Note: the PDK is modified. The flow below ran on ASAP7 with modified .lib files, in which the cells' delays, pin capacitances and power were randomly rescaled. The results are therefore not those of the original ASAP7. The other PDK files (.lef, .gds, wire RC) are unchanged.

`src/rtl/mtime_pkg.sv`:
```
// Shared definitions for the machine-time counter and its consumers.
//   MTIME_W       : width of the mtime bus (also used by the compare block)
//   OFF_*         : register offsets within the 16-byte control region
//   CTRL_*        : bit positions inside the CTRL register
package mtime_pkg;

   localparam int unsigned MTIME_W = 48;

   localparam logic [3:0] OFF_CTRL     = 4'h0;
   localparam logic [3:0] OFF_DIV      = 4'h4;
   localparam logic [3:0] OFF_MTIME_LO = 4'h8;
   localparam logic [3:0] OFF_MTIME_HI = 4'hC;

   localparam int unsigned CTRL_EN  = 0;
   localparam int unsigned CTRL_CLR = 1;
   localparam int unsigned CTRL_OVF = 2;

endpackage

```
`src/rtl/mtime_prescaler.sv`:
```
// Prescaler for the machine-time counter.
//   clk, rst_n : clock and asynchronous active-low reset
//   div        : terminal count value (period is div+1 cycles)
//   en         : count enable (EN && !stall); presc holds while low
//   clr        : synchronous zeroing of presc, overrides counting
//   terminal   : combinational, high when en and presc == div
module mtime_prescaler #(
   parameter int unsigned DIV_W = 16
) (
   input  logic             clk,
   input  logic             rst_n,
   input  logic [DIV_W-1:0] div,
   input  logic             en,
   input  logic             clr,
   output logic             terminal
);

   logic [DIV_W-1:0] presc_q, presc_d;

   assign terminal = en && (presc_q == div);

   always_comb begin
      presc_d = presc_q;
      if (clr) begin
         presc_d = '0;
      end else if (terminal) begin
         presc_d = '0;
      end else if (en) begin
         presc_d = presc_q + DIV_W'(1);
      end
   end

   always_ff @(posedge clk or negedge rst_n) begin
      if (!rst_n) begin
         presc_q <= '0;
      end else begin
         presc_q <= presc_d;
      end
   end

endmodule

```
`src/rtl/mtime_counter.sv`:
```
// Free-running 48-bit machine-time counter with programmable prescaler and a
// small memory-mapped control region (CTRL, DIV, MTIME_LO, MTIME_HI).
//   clk, rst_n          : clock and asynchronous active-low reset
//   mem_addr/wdata/we/re: simple single-cycle bus access
//   mem_rdata           : combinational read data, 0 unless selected and read
//   stall               : debug halt, freezes prescaler and counter
//   mtime               : registered counter value to the compare block
//   tick                : one-cycle pulse when mtime shows a new increment
module mtime_counter
   import mtime_pkg::*;
#(
   parameter logic [31:0]      BASE_ADDR = 32'h4000_2010,
   parameter int unsigned      DIV_W     = 16,
   parameter logic [DIV_W-1:0] DIV_RESET = '0
) (
   input  logic               clk,
   input  logic               rst_n,
   input  logic [31:0]        mem_addr,
   input  logic [31:0]        mem_wdata,
   input  logic               mem_we,
   input  logic               mem_re,
   output logic [31:0]        mem_rdata,
   input  logic               stall,
   output logic [MTIME_W-1:0] mtime,
   output logic               tick
);

   logic [MTIME_W-1:0] mtime_q, mtime_d;
   logic               tick_q, tick_d;
   logic               en_q, en_d;
   logic               ovf_q, ovf_d;
   logic [DIV_W-1:0]   div_q, div_d;
   logic [15:0]        hi_snap_q, hi_snap_d;

   logic       addr_match;
   logic [3:0] off;
   logic       wr, rd;
   logic       wr_ctrl, wr_div, wr_lo, wr_hi, wr_clr;
   logic       sw_load;
   logic       terminal;
   logic       inc;
   logic       wrap;

   assign addr_match = (mem_addr[31:4] == BASE_ADDR[31:4]);
   assign off        = mem_addr[3:0];
   assign wr         = mem_we && addr_match;
   assign rd         = mem_re && addr_match;

   assign wr_ctrl = wr && (off == OFF_CTRL);
   assign wr_div  = wr && (off == OFF_DIV);
   assign wr_lo   = wr && (off == OFF_MTIME_LO);
   assign wr_hi   = wr && (off == OFF_MTIME_HI);
   assign wr_clr  = wr_ctrl && mem_wdata[CTRL_CLR];

   // Any software update of the count state restarts the prescaler and
   // takes priority over a coinciding terminal count.
   assign sw_load = wr_clr || wr_div || wr_lo || wr_hi;

   mtime_prescaler #(
      .DIV_W (DIV_W)
   ) u_prescaler (
      .clk      (clk),
      .rst_n    (rst_n),
      .div      (div_q),
      .en       (en_q && !stall),
      .clr      (sw_load),
      .terminal (terminal)
   );

   assign inc  = terminal && !sw_load;
   assign wrap = inc && (mtime_q == '1);

   always_comb begin
      mtime_d   = mtime_q;
      tick_d    = inc;
      en_d      = en_q;
      ovf_d     = ovf_q;
      div_d     = div_q;
      hi_snap_d = hi_snap_q;

      if (wr_clr) begin
         mtime_d = '0;
      end else if (wr_lo || wr_hi) begin
         if (wr_lo) mtime_d[31:0]  = mem_wdata;
         if (wr_hi) mtime_d[47:32] = mem_wdata[15:0];
      end else if (inc) begin
         mtime_d = mtime_q + MTIME_W'(1);
      end

      if (wr_ctrl) begin
         en_d = mem_wdata[CTRL_EN];
         if (mem_wdata[CTRL_OVF]) ovf_d = 1'b0;
      end
      // Hardware set beats a same-cycle W1C.
      if (wrap) ovf_d = 1'b1;

      if (wr_div) div_d = mem_wdata[DIV_W-1:0];

      // Reading LO freezes the upper half so a following HI read is tear-free.
      if (rd && (off == OFF_MTIME_LO)) hi_snap_d = mtime_q[47:32];
   end

   always_ff @(posedge clk or negedge rst_n) begin
      if (!rst_n) begin
         mtime_q   <= '0;
         tick_q    <= 1'b0;
         en_q      <= 1'b1;
         ovf_q     <= 1'b0;
         div_q     <= DIV_RESET;
         hi_snap_q <= '0;
      end else begin
         mtime_q   <= mtime_d;
         tick_q    <= tick_d;
         en_q      <= en_d;
         ovf_q     <= ovf_d;
         div_q     <= div_d;
         hi_snap_q <= hi_snap_d;
      end
   end

   always_comb begin
      mem_rdata = '0;
      if (rd) begin
         case (off)
            OFF_CTRL:     mem_rdata = {29'h0, ovf_q, 1'b0, en_q};
            OFF_DIV:      mem_rdata = 32'(div_q);
            OFF_MTIME_LO: mem_rdata = mtime_q[31:0];
            OFF_MTIME_HI: mem_rdata = {16'h0, hi_snap_q};
            default:      mem_rdata = '0;
         endcase
      end
   end

   assign mtime = mtime_q;
   assign tick  = tick_q;

endmodule
```
`config.mk`:
```
export PLATFORM = asap7
export DESIGN_NAME = mtime_counter
export DESIGN_NICKNAME = d
export VERILOG_FILES = /design/src/rtl/mtime_pkg.sv /design/src/rtl/mtime_prescaler.sv /design/src/rtl/mtime_counter.sv
export SDC_FILE = /design/constraint.sdc
export NUM_CORES = 1
export LEC_CHECK = 0
export BC_NLDM_LIB_FILES = /design/modified/asap7sc7p5t_AO_RVT_FF_nldm_211120.lib /design/modified/asap7sc7p5t_INVBUF_RVT_FF_nldm_220122.lib /design/modified/asap7sc7p5t_OA_RVT_FF_nldm_211120.lib /design/modified/asap7sc7p5t_SIMPLE_RVT_FF_nldm_211120.lib /design/modified/asap7sc7p5t_SEQ_RVT_FF_nldm_220123.lib
export BUFFER_PORTS_ARGS = -buffer_cell BUFx3_ASAP7_75t_R
export CORE_ASPECT_RATIO = 2
export CORE_MARGIN = 1.2
export CORE_UTILIZATION = 52
export CORNER = BC
export DETAILED_ROUTE_END_ITERATION = 7
export PLACE_DENSITY = 0.87
export SLEW_MARGIN = 10
export SYNTH_ARGS = -nofsm -noshare
export SYNTH_HDL_FRONTEND = slang
export SYNTH_SLANG_ARGS = --single-unit
```
`constraint.sdc`:
```
# times in ps, capacitances in fF
create_clock -name clk -period 240 [get_ports clk]
set_clock_uncertainty 5 [all_clocks]
set_input_delay 24 -clock clk [delete_from_list [all_inputs] [get_ports clk]]
set_output_delay 24 -clock clk [all_outputs]
set_load 5 [all_outputs]
```
`asap7_excerpts/config.mk`:
```
# Some lines of asap7/config.mk
# The design's config.mk overrides what is set with ?=.
export DONT_USE_CELLS          = *x1p*_ASAP7* *xp*_ASAP7*
export DONT_USE_CELLS          += SDF* ICG*
export PLACE_DENSITY ?= 0.60
export MIN_ROUTING_LAYER       ?= M2
export MIN_CLK_ROUTING_LAYER   ?= M4
export MAX_ROUTING_LAYER       ?= M7
```
`asap7_excerpts/tech.lef`:
```
# Some lines of asap7/lef/asap7_tech_1x_201209.lef
LAYER M2
  TYPE ROUTING ;
  DIRECTION HORIZONTAL ;
  WIDTH 0.018 ;
  PITCH 0.045 0.036 ;
END M2
LAYER M3
  TYPE ROUTING ;
  DIRECTION VERTICAL ;
  PITCH 0.036 ;
  WIDTH 0.018 ;
END M3
LAYER M4
  TYPE ROUTING ;
  DIRECTION HORIZONTAL ;
  PITCH 0.048 ;
  WIDTH 0.024 ;
END M4
LAYER M5
  TYPE ROUTING ;
  DIRECTION VERTICAL ;
  PITCH 0.048 ;
  WIDTH 0.024 ;
END M5
LAYER M6
  TYPE ROUTING ;
  DIRECTION HORIZONTAL ;
  PITCH 0.064 ;
  WIDTH 0.032 ;
END M6
LAYER M7
  TYPE ROUTING ;
  DIRECTION VERTICAL ;
  PITCH 0.064 ;
  WIDTH 0.032 ;
  TYPE ROUTING ;
  DIRECTION VERTICAL ;
END M7
# Some lines of asap7/lef/asap7sc7p5t_28_R_1x_220121a.lef
SITE asap7sc7p5t
  CLASS CORE ;
  SIZE 0.054 BY 0.270 ;
END asap7sc7p5t
```
`asap7_excerpts/setRC.tcl`:
```
# Some lines of asap7/setRC.tcl
# Resistance in kohm and capacitance in fF, per um of wire. Final timing uses extracted values instead.
set_layer_rc -layer M2 -resistance 4.62311E-02 -capacitance 1.84542E-01
set_layer_rc -layer M3 -resistance 3.63251E-02 -capacitance 1.53955E-01
set_layer_rc -layer M4 -resistance 2.03083E-02 -capacitance 1.89434E-01
set_layer_rc -layer M5 -resistance 1.93005E-02 -capacitance 1.71593E-01
set_layer_rc -layer M6 -resistance 1.18619E-02 -capacitance 1.76146E-01
set_layer_rc -layer M7 -resistance 1.25311E-02 -capacitance 1.47030E-01
set_wire_rc -signal -resistance 3.23151E-02 -capacitance 1.73323E-01
set_wire_rc -clock -resistance 5.13971E-02 -capacitance 1.44549E-01
```
`asap7_excerpts/modified/cells.lib`:
```
/* modified .lib (not the original values) */
/* An excerpt, not the whole library; the values are the modified ones that the flow read. It holds,
   for a selection of cell families, the type with the most instances after synthesis of run 1. It
   also covers part of the worst setup path after layout of run 1. Some of that path's arcs have
   their delay table, with only the index points near the path's slews and loads. Of an arc's
   conditions, only those that set its delay on the path are kept. Further tables are examples, with
   their first few index points only. All files have the units and conditions of the first.
   Everything else is left out. */
/* /design/modified/asap7sc7p5t_AO_RVT_FF_nldm_211120.lib (modified) */
library (asap7sc7p5t_AO_RVT_FF_nldm_211120) {
  delay_model : table_lookup;
  capacitive_load_unit (1,ff);
  leakage_power_unit : "1pW";
  time_unit : "1ps";
  voltage_unit : "1V";
  nom_voltage : 0.77;
  lu_table_template (delay_template_7x7_x1) {
    variable_1 : input_net_transition;
    variable_2 : total_output_net_capacitance;
  }
  cell (AO21x1_ASAP7_75t_R) {
    area : 0.08748;
    leakage_power () {
      value : 59.871;
    }
    pin (Y) {
      direction : output;
      function : "(A1 * A2) + (B)";
      timing () {
        related_pin : "A1";
        timing_sense : positive_unate;
        timing_type : combinational;
        cell_rise (delay_template_7x7_x1) {
          index_1 ("5, 10, 20");
          index_2 ("0.72, 1.44");
          values ( \
            "13.0438, 15.4501", \
            "13.9726, 16.3828", \
            "15.5103, 17.9647" \
          );
        }
      }
    }
    pin (A1) {
      direction : input;
      capacitance : 0.446406;
    }
    pin (A2) {
      direction : input;
      capacitance : 0.456605;
    }
    pin (B) {
      direction : input;
      capacitance : 0.456813;
    }
  }
}
/* /design/modified/asap7sc7p5t_INVBUF_RVT_FF_nldm_220122.lib (modified) */
library (asap7sc7p5t_INVBUF_RVT_FF_nldm_211120) {
  lu_table_template (delay_template_7x7_x1) {
    variable_1 : input_net_transition;
    variable_2 : total_output_net_capacitance;
  }
  cell (BUFx2_ASAP7_75t_R) {
    area : 0.0729;
    leakage_power () {
      value : 55.6663;
    }
    pin (Y) {
      direction : output;
      function : "A";
    }
    pin (A) {
      direction : input;
      capacitance : 0.438552;
    }
  }
  cell (BUFx3_ASAP7_75t_R) {
    area : 0.08748;
    pin (Y) {
      direction : output;
      function : "A";
      timing () {
        related_pin : "A";
        timing_sense : positive_unate;
        timing_type : combinational;
        cell_fall (delay_template_7x7_x1) {
          index_1 ("10, 20, 40");
          index_2 ("5.76, 11.52");
          values ( \
            "13.5828, 17.1825", \
            "15.897, 19.5063", \
            "19.5215, 23.2018" \
          );
        }
      }
    }
    pin (A) {
      direction : input;
      capacitance : 0.52707;
    }
  }
  cell (INVx1_ASAP7_75t_R) {
    area : 0.04374;
    leakage_power () {
      value : 28.0499;
    }
    pin (Y) {
      direction : output;
      function : "!A";
      timing () {
        related_pin : "A";
        timing_sense : negative_unate;
        timing_type : combinational;
        cell_rise (delay_template_7x7_x1) {
          index_1 ("5, 10, 20");
          index_2 ("0.72, 1.44");
          values ( \
            "5.09658, 7.03448", \
            "6.54694, 8.68469", \
            "8.59948, 11.4391" \
          );
        }
      }
    }
    pin (A) {
      direction : input;
      capacitance : 0.464927;
    }
  }
}
/* /design/modified/asap7sc7p5t_OA_RVT_FF_nldm_211120.lib (modified) */
library (asap7sc7p5t_OA_RVT_FF_nldm_211120) {
  lu_table_template (delay_template_7x7_x1) {
    variable_1 : input_net_transition;
    variable_2 : total_output_net_capacitance;
  }
  power_lut_template (power_template_7x7_x1) {
    variable_1 : input_transition_time;
    variable_2 : total_output_net_capacitance;
  }
  cell (OA21x2_ASAP7_75t_R) {
    area : 0.10206;
    leakage_power () {
      value : 73.4037;
    }
    pin (Y) {
      direction : output;
      function : "(A1 * B) + (A2 * B)";
      internal_power () {
        related_pin : "B";
        when : "(!A1 * A2)";
        rise_power (power_template_7x7_x1) {
          index_1 ("5, 10, 20");
          index_2 ("1.44, 2.88");
          values ( \
            "0.267531, 0.279912", \
            "0.260261, 0.27182", \
            "0.254401, 0.262673" \
          );
        }
      }
    }
    pin (A1) {
      direction : input;
      capacitance : 0.593623;
    }
    pin (A2) {
      direction : input;
      capacitance : 0.62255;
    }
    pin (B) {
      direction : input;
      capacitance : 0.610868;
    }
  }
  cell (OA22x2_ASAP7_75t_R) {
    area : 0.1458;
    pin (Y) {
      direction : output;
      function : "(A1 * B1) + (A1 * B2) + (A2 * B1) + (A2 * B2)";
      timing () {
        related_pin : "A1";
        timing_sense : positive_unate;
        timing_type : combinational;
        when : "(!A2 * B1 * !B2)";
        cell_fall (delay_template_7x7_x1) {
          index_1 ("10, 20");
          index_2 ("1.44, 2.88, 5.76");
          values ( \
            "21.7007, 24.728, 29.735", \
            "24.276, 27.2992, 32.264" \
          );
        }
      }
    }
    pin (A1) {
      direction : input;
      capacitance : 0.586381;
    }
    pin (A2) {
      direction : input;
      capacitance : 0.623607;
    }
    pin (B1) {
      direction : input;
      capacitance : 0.540675;
    }
    pin (B2) {
      direction : input;
      capacitance : 0.593478;
    }
  }
}
/* /design/modified/asap7sc7p5t_SIMPLE_RVT_FF_nldm_211120.lib (modified) */
library (asap7sc7p5t_SIMPLE_RVT_FF_nldm_250407) {
  lu_table_template (delay_template_7x7) {
    variable_1 : input_net_transition;
    variable_2 : total_output_net_capacitance;
  }
  power_lut_template (power_template_7x7) {
    variable_1 : input_transition_time;
    variable_2 : total_output_net_capacitance;
  }
  cell (AND2x4_ASAP7_75t_R) {
    area : 0.1458;
    pin (Y) {
      direction : output;
      function : "(A * B)";
      timing () {
        related_pin : "B";
        timing_sense : positive_unate;
        timing_type : combinational;
        cell_fall (delay_template_7x7) {
          index_1 ("10, 20");
          index_2 ("5.76, 11.52, 23.04");
          values ( \
            "19.8677, 24.2426, 32.2644", \
            "23.4625, 27.8573, 35.8863" \
          );
        }
      }
    }
    pin (A) {
      direction : input;
      capacitance : 1.06059;
    }
    pin (B) {
      direction : input;
      capacitance : 1.02206;
    }
  }
  cell (AND3x1_ASAP7_75t_R) {
    area : 0.08748;
    cell_leakage_power : 47.0721;
    leakage_power () {
      value : 47.0721;
    }
    pin (Y) {
      direction : output;
      function : "(A * B * C)";
    }
    pin (A) {
      direction : input;
      capacitance : 0.614123;
    }
    pin (B) {
      direction : input;
      capacitance : 0.5757;
    }
    pin (C) {
      direction : input;
      capacitance : 0.606692;
    }
  }
  cell (NAND2x1_ASAP7_75t_R) {
    area : 0.08748;
    cell_leakage_power : 48.9253;
    leakage_power () {
      value : 48.9253;
    }
    pin (Y) {
      direction : output;
      function : "(!A) + (!B)";
      timing () {
        related_pin : "A";
        timing_sense : negative_unate;
        timing_type : combinational;
        cell_rise (delay_template_7x7) {
          index_1 ("5, 10, 20");
          index_2 ("0.72, 1.44");
          values ( \
            "8.76308, 11.0256", \
            "10.6152, 12.8913", \
            "13.8926, 16.6007" \
          );
        }
      }
      internal_power () {
        related_pin : "B";
        rise_power (power_template_7x7) {
          index_1 ("5, 10");
          index_2 ("0.72, 1.44, 2.88");
          values ( \
            "0.191654, 0.20954, 0.225905", \
            "0.1748, 0.190318, 0.208367" \
          );
        }
      }
    }
    pin (A) {
      direction : input;
      capacitance : 0.884764;
    }
    pin (B) {
      direction : input;
      capacitance : 0.886051;
    }
  }
  cell (NOR2x1_ASAP7_75t_R) {
    area : 0.08748;
    cell_leakage_power : 43.1205;
    leakage_power () {
      value : 43.1205;
    }
    pin (Y) {
      direction : output;
      function : "(!A * !B)";
      timing () {
        related_pin : "A";
        timing_sense : negative_unate;
        timing_type : combinational;
        cell_rise (delay_template_7x7) {
          index_1 ("5, 10, 20");
          index_2 ("0.72, 1.44");
          values ( \
            "6.31528, 8.07355", \
            "7.44964, 9.26403", \
            "8.91106, 11.0743" \
          );
        }
      }
    }
    pin (A) {
      direction : input;
      capacitance : 0.904235;
    }
    pin (B) {
      direction : input;
      capacitance : 0.916478;
    }
  }
  cell (OR3x1_ASAP7_75t_R) {
    area : 0.08748;
    cell_leakage_power : 61.1576;
    leakage_power () {
      value : 61.1576;
    }
    pin (Y) {
      direction : output;
      function : "(A) + (B) + (C)";
    }
    pin (A) {
      direction : input;
      capacitance : 0.437976;
    }
    pin (B) {
      direction : input;
      capacitance : 0.410835;
    }
    pin (C) {
      direction : input;
      capacitance : 0.433;
    }
  }
  cell (OR4x1_ASAP7_75t_R) {
    area : 0.10206;
    pin (Y) {
      direction : output;
      function : "(A) + (B) + (C) + (D)";
      timing () {
        related_pin : "B";
        timing_sense : positive_unate;
        timing_type : combinational;
        cell_fall (delay_template_7x7) {
          index_1 ("5, 10");
          index_2 ("0.72, 1.44");
          values ( \
            "16.3789, 18.3682", \
            "17.0332, 19.0173" \
          );
        }
      }
    }
    pin (A) {
      direction : input;
      capacitance : 0.440143;
    }
    pin (B) {
      direction : input;
      capacitance : 0.411142;
    }
    pin (C) {
      direction : input;
      capacitance : 0.410264;
    }
    pin (D) {
      direction : input;
      capacitance : 0.422397;
    }
  }
  cell (TIEHIx1_ASAP7_75t_R) {
    area : 0.04374;
    cell_leakage_power : 0.864846;
    leakage_power () {
      value : 0.864846;
    }
    pin (H) {
      direction : output;
      function : "1";
    }
  }
  cell (XOR2x2_ASAP7_75t_R) {
    area : 0.16038;
    cell_leakage_power : 88.3232;
    leakage_power () {
      value : 88.3232;
    }
    pin (Y) {
      direction : output;
      function : "(A * !B) + (!A * B)";
      timing () {
        related_pin : "A";
        timing_sense : positive_unate;
        timing_type : combinational;
        when : "!B";
        cell_fall (delay_template_7x7) {
          index_1 ("10, 20, 40");
          index_2 ("1.44, 2.88");
          values ( \
            "21.5017, 24.2316", \
            "24.8789, 27.5945", \
            "30.5926, 33.3918" \
          );
        }
      }
    }
    pin (A) {
      direction : input;
      capacitance : 0.657245;
    }
    pin (B) {
      direction : input;
      capacitance : 0.713948;
    }
  }
}
/* /design/modified/asap7sc7p5t_SEQ_RVT_FF_nldm_220123.lib (modified) */
library (asap7sc7p5t_SEQ_RVT_FF_nldm_220123) {
  lu_table_template (delay_template_7x7) {
    variable_1 : input_net_transition;
    variable_2 : total_output_net_capacitance;
  }
  power_lut_template (passive_power_template_7x1) {
    variable_1 : input_transition_time;
  }
  cell (DFFASRHQNx1_ASAP7_75t_R) {
    area : 0.37908;
    leakage_power () {
      value : 200.205;
    }
    pin (QN) {
      direction : output;
      function : "IQN";
      timing () {
        related_pin : "CLK";
        timing_sense : non_unate;
        timing_type : rising_edge;
        cell_fall (delay_template_7x7) {
          index_1 ("5, 10, 20");
          index_2 ("1.44, 2.88, 5.76");
          values ( \
            "43.676, 50.4971, 60.9011", \
            "45.3361, 52.1581, 62.5589", \
            "48.3558, 55.187, 65.5884" \
          );
        }
      }
    }
    pin (CLK) {
      direction : input;
      capacitance : 0.483026;
      internal_power () {
        when : "(!D * !RESETN * !SETN * !QN)";
        rise_power (passive_power_template_7x1) {
          index_1 ("5, 10, 20");
          values ( \
            "0.44823, 0.441744, 0.435462" \
          );
        }
      }
    }
    pin (D) {
      direction : input;
      capacitance : 0.598492;
    }
    pin (RESETN) {
      direction : input;
      capacitance : 0.770793;
    }
    pin (SETN) {
      direction : input;
      capacitance : 1.11788;
    }
    ff (IQN,IQNN) {
      clear : "!SETN";
      clocked_on : "CLK";
      next_state : "!D";
      preset : "!RESETN";
    }
  }
}
```
The following results are with the modified .lib, not the original.
# Word level (Yosys, flattened, before mapping)

Index checks and enable logic that the tools add are counted.

Add/subtract/negate cells: 2
Reduce and logical (&&, ||, !) cells: 26
Mux-type cells: 13
Equal/unequal tests: 8

Operator list:

| operator                                         | count |
|---|---|
| two-way mux 48 bit                               | 3 |
| case mux 32 bit (4 select lines)                 | 1 |
| two-way mux 16 bit                               | 4 |
| two-way mux 32 bit                               | 2 |
| adder 48 x 1 -> 48 bit (second input constant)   | 1 |
| == test 48 bit (second input constant)           | 1 |
| == test 28 x 27 -> 1 bit (second input constant) | 1 |
| adder 16 x 1 -> 16 bit (second input constant)   | 1 |
| == test 16 bit                                   | 1 |
| logical AND 1 bit                                | 12 |
| == test 4 bit (second input constant)            | 2 |
| inequality test 3 bit (second input constant)    | 2 |
| AND reduction 2 bit                              | 3 |
| nonzero test 3 bit                               | 2 |
| == test 4 x 3 -> 1 bit (second input constant)   | 1 |
| logical NOT 4 bit                                | 1 |
| logical OR 1 bit                                 | 4 |
| nonzero test 2 bit                               | 2 |
| two-way mux 1 bit                                | 3 |
| logical NOT 1 bit                                | 2 |

Output and inout bits: 81
Logic and storage cells: 57
Register bits after elaboration: 99

# Longest topological paths before layout

Gate-level depths: netlist of run 1.

Depth after elaboration: 12
Mapped depth: 11
Gate-level depth less buffers: 7

# Modules after synthesis

Synthesis of run 1 repeated with hierarchy kept, for this count alone.

Cells, all modules: 798
Area, all modules: 104.393 um^2

Modules (own cells, without submodules):

| module          | seq. area each (um^2) | area an instance (um^2) | cells each | instances |
|---|---|---|---|---|
| mtime_counter   | 31.464                | 85.935                  | 676        | 1 |
| mtime_prescaler | 6.065                 | 18.458                  | 122        | 1 |

# Worst setup path before layout of run 1

OpenSTA, ideal clock, no wires.

Kind: flip-flop to flip-flop
Start: reg u_prescaler.presc_q[13]
End: reg mtime_q[5], in the netlist mtime[5]
Library setup time: 15.6 ps
Buffers on the path: 2
Arrival: 223.0 ps
Period minus slack after synthesis: 243.6 ps
Slack: -3.6 ps
Cell stages (with the launch flop): 10
Path through: DFFASRHQNx1 -> XOR2x2 -> OR4x1 -> OR5x1 -> OR3x1 -> BUFx2 -> OA22x2 -> NAND2x1 -> AO32x1 -> BUFx2

Longest elaborated chain between the ends: 5

RTL lines:

| what                                 | RTL line              | source |
|---|---|---|
| start, declared                      | mtime_prescaler.sv:18 | `logic [DIV_W-1:0] presc_q, presc_d;` |
| start signal, assigned               | mtime_prescaler.sv:37 | `presc_q <= presc_d;` |
| == test 16 bit                       | mtime_prescaler.sv:20 | `assign terminal = en && (presc_q == div);` |
| logical AND 1 bit                    | mtime_prescaler.sv:20 |  |
| logical AND 1 bit                    | mtime_counter.sv:70   | `assign inc = terminal && !sw_load;` |
| nonzero test 3 bit (no source line)  | -                     |  |
| AND reduction 2 bit (no source line) | -                     |  |
| end signal, assigned                 | mtime_counter.sv:112  | `mtime_q <= mtime_d;` |
| end, declared                        | mtime_counter.sv:28   | `logic [MTIME_W-1:0] mtime_q, mtime_d;` |

Every way passes these cells.
A chain may end at the register's enable or synchronous reset.

# Worst setup path in the final report of run 1

Start: reg div_q[5]
End: reg mtime_q[1], in the netlist mtime[1]

Longest elaborated chain between the ends: 5

RTL lines:

| what                                 | RTL line              | source |
|---|---|---|
| start, declared                      | mtime_counter.sv:32   | `logic [DIV_W-1:0] div_q, div_d;` |
| start signal, assigned               | mtime_counter.sv:116  | `div_q <= div_d;` |
| == test 16 bit                       | mtime_prescaler.sv:20 |  |
| logical AND 1 bit                    | mtime_prescaler.sv:20 |  |
| logical AND 1 bit                    | mtime_counter.sv:70   |  |
| nonzero test 3 bit (no source line)  | -                     |  |
| AND reduction 2 bit (no source line) | -                     |  |

Every way passes these cells.

# Cells and area after synthesis of run 1, for the excerpt's cell types

Cells by type:

| cell             | count | area (um^2) |
|---|---|---|
| DFFASRHQNx1      | 99    | 37.529 |
| INVx1            | 76    | 3.324 |
| NAND2x1          | 68    | 5.949 |
| BUFx2            | 53    | 3.864 |
| OA21x2           | 52    | 5.307 |
| AO21x1           | 48    | 4.199 |
| AND3x1           | 44    | 3.849 |
| NOR2x1           | 41    | 3.587 |
| OR3x1            | 41    | 3.587 |
| OR4x1            | 40    | 4.082 |
| XOR2x2           | 14    | 2.245 |
| OA22x2           | 8     | 1.166 |
| BUFx3            | 3     | 0.262 |
| AND2x4           | 2     | 0.292 |
| TIEHIx1          | 1     | 0.044 |
| other types (26) | 186   | 22.614 |
| total            | 776   | 101.900 |

# Worst setup path after layout of run 1, arc by arc

Loads are pin plus wire capacitance. Wire resistance can move a delay away from a plain table lookup.

Kind: flip-flop to flip-flop
Clock arrival at the launching flip-flop: 36.0 ps

Arcs:

| cell        | timing arc | transitions | input wire delay (ps) | slew at the input (ps) | fanout | load capacitance (fF) | arc delay (ps) | output arrival (ps) |
|---|---|---|---|---|---|---|---|---|
| DFFASRHQNx1 | CLK->QN    | rise->fall  | 0.0                   | 18.7                   | 3      | 2.56                  | 53.1           | 89.1 |
| XOR2x2      | A->Y       | fall->fall  | 0.4                   | 27.8                   | 1      | 0.60                  | 25.5           | 115.0 |
| OR4x1       | B->Y       | fall->fall  | 0.0                   | 7.1                    | 1      | 0.49                  | 16.0           | 131.1 |
| OR5x1       | D->Y       | fall->fall  | 0.0                   | 5.9                    | 1      | 0.52                  | 20.9           | 152.0 |
| OR3x1       | C->Y       | fall->fall  | 0.0                   | 6.9                    | 4      | 4.36                  | 20.7           | 172.8 |
| OA22x2      | A1->Y      | fall->fall  | 0.8                   | 19.4                   | 3      | 3.07                  | 27.4           | 201.1 |
| BUFx3       | A->Y       | fall->fall  | 0.1                   | 15.0                   | 13     | 8.07                  | 15.2           | 216.4 |
| AND2x4      | B->Y       | fall->fall  | 2.4                   | 15.5                   | 7      | 6.59                  | 22.0           | 240.7 |
| OA22x2      | A1->Y      | fall->fall  | 1.7                   | 15.2                   | 1      | 0.76                  | 21.6           | 264.0 |

Arrival: 264.0 ps
Required time: 267.5 ps
Slack: 3.4 ps

The following results are with the modified .lib, not the original.
==> results of run 1 <==
-- per-layer routing --
metal,up-vias,global-route usage (%),wire [µm]
M1,3276,-,-
M2,4964,24.1,767
M3,897,32.1,1740
M4,168,3.40,387
M5,0,7.83,269
M6,0,0,0
M7,-,0,0
-- stage by stage --
step / hold slack [ps] / worst slack [ps] / area (µm²)
4_1_cts: 0.157 / 5.85 / 130
3_3_place_gp: 23.4 / 11.0 / 126
2_1_floorplan: -8.86 / 3.25 / 106
3_5_place_dp: 21.8 / 8.57 / 126
6_report: 0.987 / 3.41 / 131
5_1_grt: 0.339 / 1.27 / 131
-- registers in the layout, indices dropped and copies added (netlist names) --
name	flops
u_prescaler.presc_q	16
mtime	48
div_q	16
en_q	1
tick	1
ovf_q	1
hi_snap_q	16
-- kinds of logic (layout without fill, tap and decap cells) --
family                 after synthesis  after routing
AO/OA/AOI/OAI                      214            214
XOR/XNOR                            17             17
buffers and inverters              137            343
flip-flops                          99             99
other                                1             99
AND/OR/NAND/NOR                    308            308
-- Yosys cell counts, types with 7 or more instances --
library cell	count	area share [%]
AND2x2	23	2.0
NOR2x1	41	3.5
AND3x1	44	3.8
INVx1	76	3.3
OR3x1	41	3.5
AO32x1	19	2.2
OA211x2	15	1.7
XOR2x2	14	2.2
OAI22x1	7	1.0
OA21x2	52	5.2
AO22x1	27	3.5
AND4x1	11	1.1
OAI21x1	13	1.5
OR5x1	11	1.3
OA22x2	8	1.1
OR2x2	18	1.5
DFFASRHQNx1	99	37
NAND2x1	68	5.8
AO21x1	48	4.1
BUFx2	53	3.8
OR4x1	40	4.0
-- worst max-delay path, delay by kind of cell (launching register included) --
kind | cells | cell delay [ps]
simple gates | 4 | 80
compound gates | 2 | 49
flops | 1 | 53
xor+xnor | 1 | 26
buf+inv | 1 | 15
-- report_power, final --
part           leakage, µW  internal (µW)  total, µW  switching (µW)
clock              0.00121            115        357             243
combinational       0.0474            138        252             114
sequential          0.0120            657        684            26.7
-- how the worst max path moves through the flow --
stage                             from  slack [ps]        end
3_3_place_gp   u_prescaler.presc_q[14]          11  mtime[15]
5_1_grt                       div_q[9]           1  mtime[32]
3_5_place_dp   u_prescaler.presc_q[14]           9  mtime[15]
2_1_floorplan  u_prescaler.presc_q[13]           3   mtime[1]
6_report                      div_q[5]           3   mtime[1]
4_1_cts        u_prescaler.presc_q[14]           6   mtime[1]
-- area by class of cell --
| type | instances | area share [%] |
|---|---|---|
| sequential | 99 | 28.7 |
| inverter | 76 | 2.54 |
| timing repair buffer | 251 | 16.9 |
| clock buffer | 9 | 0.702 |
| tie | 99 | 3.31 |
| clock inverter | 7 | 1.64 |
| tap | 144 | 3.21 |
| multi-input combinational | 539 | 43.0 |
-- what timing repair did --
item	CTS	global route
hold buffers	22	3
hold endpoints to repair	58	3
endpoints found under the setup margin	0	7
setup buffers	0	2
==> qor.yml, run 1 <==
outcome:
  status: "completed"
timing:
  relSlewSlack_pct: 66.4
  setup_violations: 0
  period_minus_slack_ps: 237
  fmax_mhz: 4230
  tns_ps: 0
  rsz0062_at_grt: "no"
  tightest_slew_ps: 108
  fin_crit_sh_pct: 98.6
  slew_viol_final: 0
  hold_violations: 0
critical_path:
  r2r-end: "mtime[1]"
  crit_path_max_incr_delay_ps: 53
  criticalPathCategory: "flip-flop to flip-flop"
  ff2ff_setup_slack_ps: 3
  path_cells: "XOR2x2 -> OR4x1 -> OR5x1 -> OR3x1 -> OA22x2 -> BUFx3 -> AND2x4 -> OA22x2"
  cp.required_ps: 267
  start_kind: "flip-flop"
  crit_slowest_cell: "DFFASRHQNx1"
  worstPathArrival_ps: 264
  cp-end-kind: "flip-flop"
  cp_common_cell: "OA22x2"
  r2r_cells: 8
  reg2reg_from: "div_q[5]"
  crit_fanout: 13
cells_and_area:
  drive_above_1_share_pct: 39.1
  final_nets: 1144
  area_growth_syn_to_layout_pct: 28.4
  diodes: 0
  multiInputGateArea_um2: 56.3
  regArea_um2: 37.5
  instances_no_fill: 1224
  final_common_cell: "BUFx3"
  nFillCells: 976
  final_cell_mix: "BUFx3, DFFASRHQNx1, TIEHIx1"
  fin_util_pct: 68.5
clocking:
  post_cts_resized: 0
  cts_tree: "built"
  numCtsBuffers: 9
  clockRootBuffer: "BUFx4"
  clk_pin_slew_ps: 19
  htreeDepth: 3
  numClockSinks: 99
  clk_path_buf_depth: 2
  clk_latency_ps: 39
drt:
  ant_nets: 0
  route.detailed.drc: 0
  drt_wl_total_mm: 3.16
  vias: 9305
  dr.pass1.iters: 4
  first_iter_violations: 213
  wl_per_cell_um: 2.58
  via_per_inst: 7.60
global_route:
  grt_pass1_vias: 8709
  grt-ovfl-total: 0
  grt_pass1_wl_mm: 4.67
  grt_max_degree: 42
  grt_usage_pct: 13.9
synth:
  synth_async_sr_flop_share_pct: 100
  synth_cell_type_count: 41
  synth_comb_area_leader: "simple AND/OR/NAND/NOR gates"
  ys_ff_latch: 99
  synth_xor_area_share_pct: 2.68
  postSynthAreaPerCell_um2: 0.131
  yosys_warnings: 1
  ys_seq_area_share_pct: 36.8
  synth-adder-area-share_pct: 0
  syn_inst: 776
  syn_area_um2: 102
  synth_compound_gate_area_share_pct: 24.2
  synthFlopType: "DFFASRHQNx1"
  synth_simple_gate_area_share_pct: 28.3
placement:
  place_congestion: 0.635
  port_buffers: 149
  dp.cells: 1181
  hpwl_mm: 2.54
min_path:
  hold_path_startpoint: "mem_wdata[26]"
  holdPathEnd: "mtime[26]"
  hold_depth: 4
  hold_class: "primary input to flip-flop"
floorplan:
  dieArea_um2: 273
  ios: 150
  rows: 72
  initial_utilization_pct: 53.3
  core_um2: 191
  die_w_um: 12.3
  die_h_um: 22.2
power:
  peakVddDrop_uv: 6480
  fin_total_pwr_uw: 1290
  power_density_nw_per_um2: 9880
  power_leakage_uw: 0.0605
run:
  drv_cap: 0
Power figures use the tool's default switching activity.
==> run 2, diff against run 1 <==
Settings changed: CORE_UTILIZATION 52 to 45, PLACE_DENSITY 0.87 to 0.78.
The following results are with the modified .lib, not the original.
==> qor.yml, run 2 (synthesized netlist as in run 1, its figures left out) <==
outcome:
  status: "completed"
timing:
  fmax_mhz: 4200
  tightest_slew_ps: 111
  hold_slack_ps: 1.35
  tns_ps: 0
  relSlewSlack_pct: 65.2
  setup_violations: 0
  slew_viol_final: 0
  rsz0062_at_grt: "no"
  hold_violations: 0
  fin_crit_sh_pct: 99.2
  period_minus_slack_ps: 238
floorplan:
  core_um2: 223
  die_h_um: 23.7
  die_w_um: 13.0
  rows: 78
  dieArea_um2: 309
  initial_utilization_pct: 45.7
  ios: 150
clocking:
  clk_pin_slew_ps: 17
  cts_tree: "built"
  clockRootBuffer: "BUFx4"
  numClockSinks: 99
  numCtsBuffers: 9
  clk_latency_ps: 37
  post_cts_resized: 0
  clk_path_buf_depth: 2
  htreeDepth: 3
cells_and_area:
  drive_above_1_share_pct: 38.7
  area_growth_syn_to_layout_pct: 27.1
  diodes: 0
  final_common_cell: "BUFx3"
  largest_reg_flops: 48
  instances_no_fill: 1232
  final_nets: 1140
  final_cell_mix: "BUFx3, DFFASRHQNx1, TIEHIx1"
  nFillCells: 1245
global_route:
  grt_pass1_vias: 8463
  grt_usage_pct: 12.7
  grt_pass1_wl_mm: 4.77
  grt-ovfl-total: 0
  grt_max_degree: 50
drt:
  first_iter_violations: 191
  dr.pass1.iters: 4
  wl_per_cell_um: 2.64
  route.m3.wl_mm: 1.79
  vias: 9225
  via_per_inst: 7.49
  wl_m2_um: 889
  ant_nets: 0
  drt_wl_total_mm: 3.25
  wl_m4_um: 367
  route.detailed.drc: 0
critical_path:
  start_kind: "flip-flop"
  cp-end-kind: "flip-flop"
  crit_fanout: 17
  worstPathArrival_ps: 266
  cp.required_ps: 268
  criticalPathCategory: "flip-flop to flip-flop"
power:
  power_density_nw_per_um2: 9980
  fin_total_pwr_uw: 1290
  power_leakage_uw: 0.0599
  peakVddDrop_uv: 6130
placement:
  hpwl_mm: 2.63
  place_congestion: 0.616
  dp.cells: 1194
  port_buffers: 149
run:
  drv_cap: 0
min_path:
  hold_class: "primary input to flip-flop"
-- run 2: what timing repair did --
action                                 4_1_cts  5_1_grt
setup endpoints to repair                    0        4
setup buffers                                0        1
hold buffers                                21        0
endpoints found under the hold margin       42        0
-- run 2: worst max-delay path: stages (launching register included) --
cell and delay, ps:
DFFASRHQNx1 52, XOR2x2 23, OR4x1 18, OR5x1 21, OR3x1 23, OA22x2 30, BUFx6f 13, AND2x4 22
OA22x2 21
-- run 2: final cells by class --
| type | instances | area (µm²) | area share [%] |
|---|---|---|---|
| Tap cell | 156 | 4.55 | 3.51 |
| Tie cell | 99 | 4.33 | 3.34 |
| Clock inverter | 5 | 0.394 | 0.304 |
| Multi-Input combinational cell | 539 | 56.3 | 43.5 |
| Clock buffer | 11 | 1.39 | 1.07 |
| Timing Repair Buffer | 247 | 21.7 | 16.8 |
| Inverter | 76 | 3.32 | 2.57 |
| Sequential cell | 99 | 37.5 | 29.0 |
-- run 2: where the power goes --
part           total (µW)  leakage, µW  internal (µW)  switching, µW
Sequential            684       0.0120            659           25.1
Clock                 352     0.000969            141            211
Combinational         256       0.0470            141            116
Total                1290       0.0599            941            352
-- run 2: routing by layer --
| layer | track usage [%] | up-vias | share of wire, % |
|---|---|---|---|
| M7 | 0 | - | 0 |
| M2 | 23.5 | 5065 | 27 |
| M5 | 5.49 | 0 | 6.2 |
| M3 | 29.1 | 777 | 55 |
| M6 | 0 | 0 | 0 |
| M4 | 2.95 | 115 | 11 |
| M1 | - | 3268 | - |
-- run 2: path summary, 6_finish.rpt --
check / from / to / slack [ps] / cells past startpoint
max in group asynchronous: rst_n / en_q / 179 / 5
worst max-delay path: div_q[13] / mtime[1] / 2 / 8
worst min-delay path: mem_wdata[23] / mtime[23] / 1 / 4
worst max register to register: div_q[13] / mtime[1] / 2 / 8
min in group asynchronous: rst_n / u_prescaler.presc_q[6] / 4 / 5
worst min register to register: mtime[47] / ovf_q / 45 / 2
-- run 2: per-stage QoR --
stage                     cell area, µm²  worst slack, ps  utilization, %
final                                129             2.01            58.1
after global routing                 129            0.250            58.1
after CTS                            129             5.95            58.1
after detailed placement             126             9.00            56.6
after global placement               126             10.1            56.6
after floorplan                      106             3.25               -
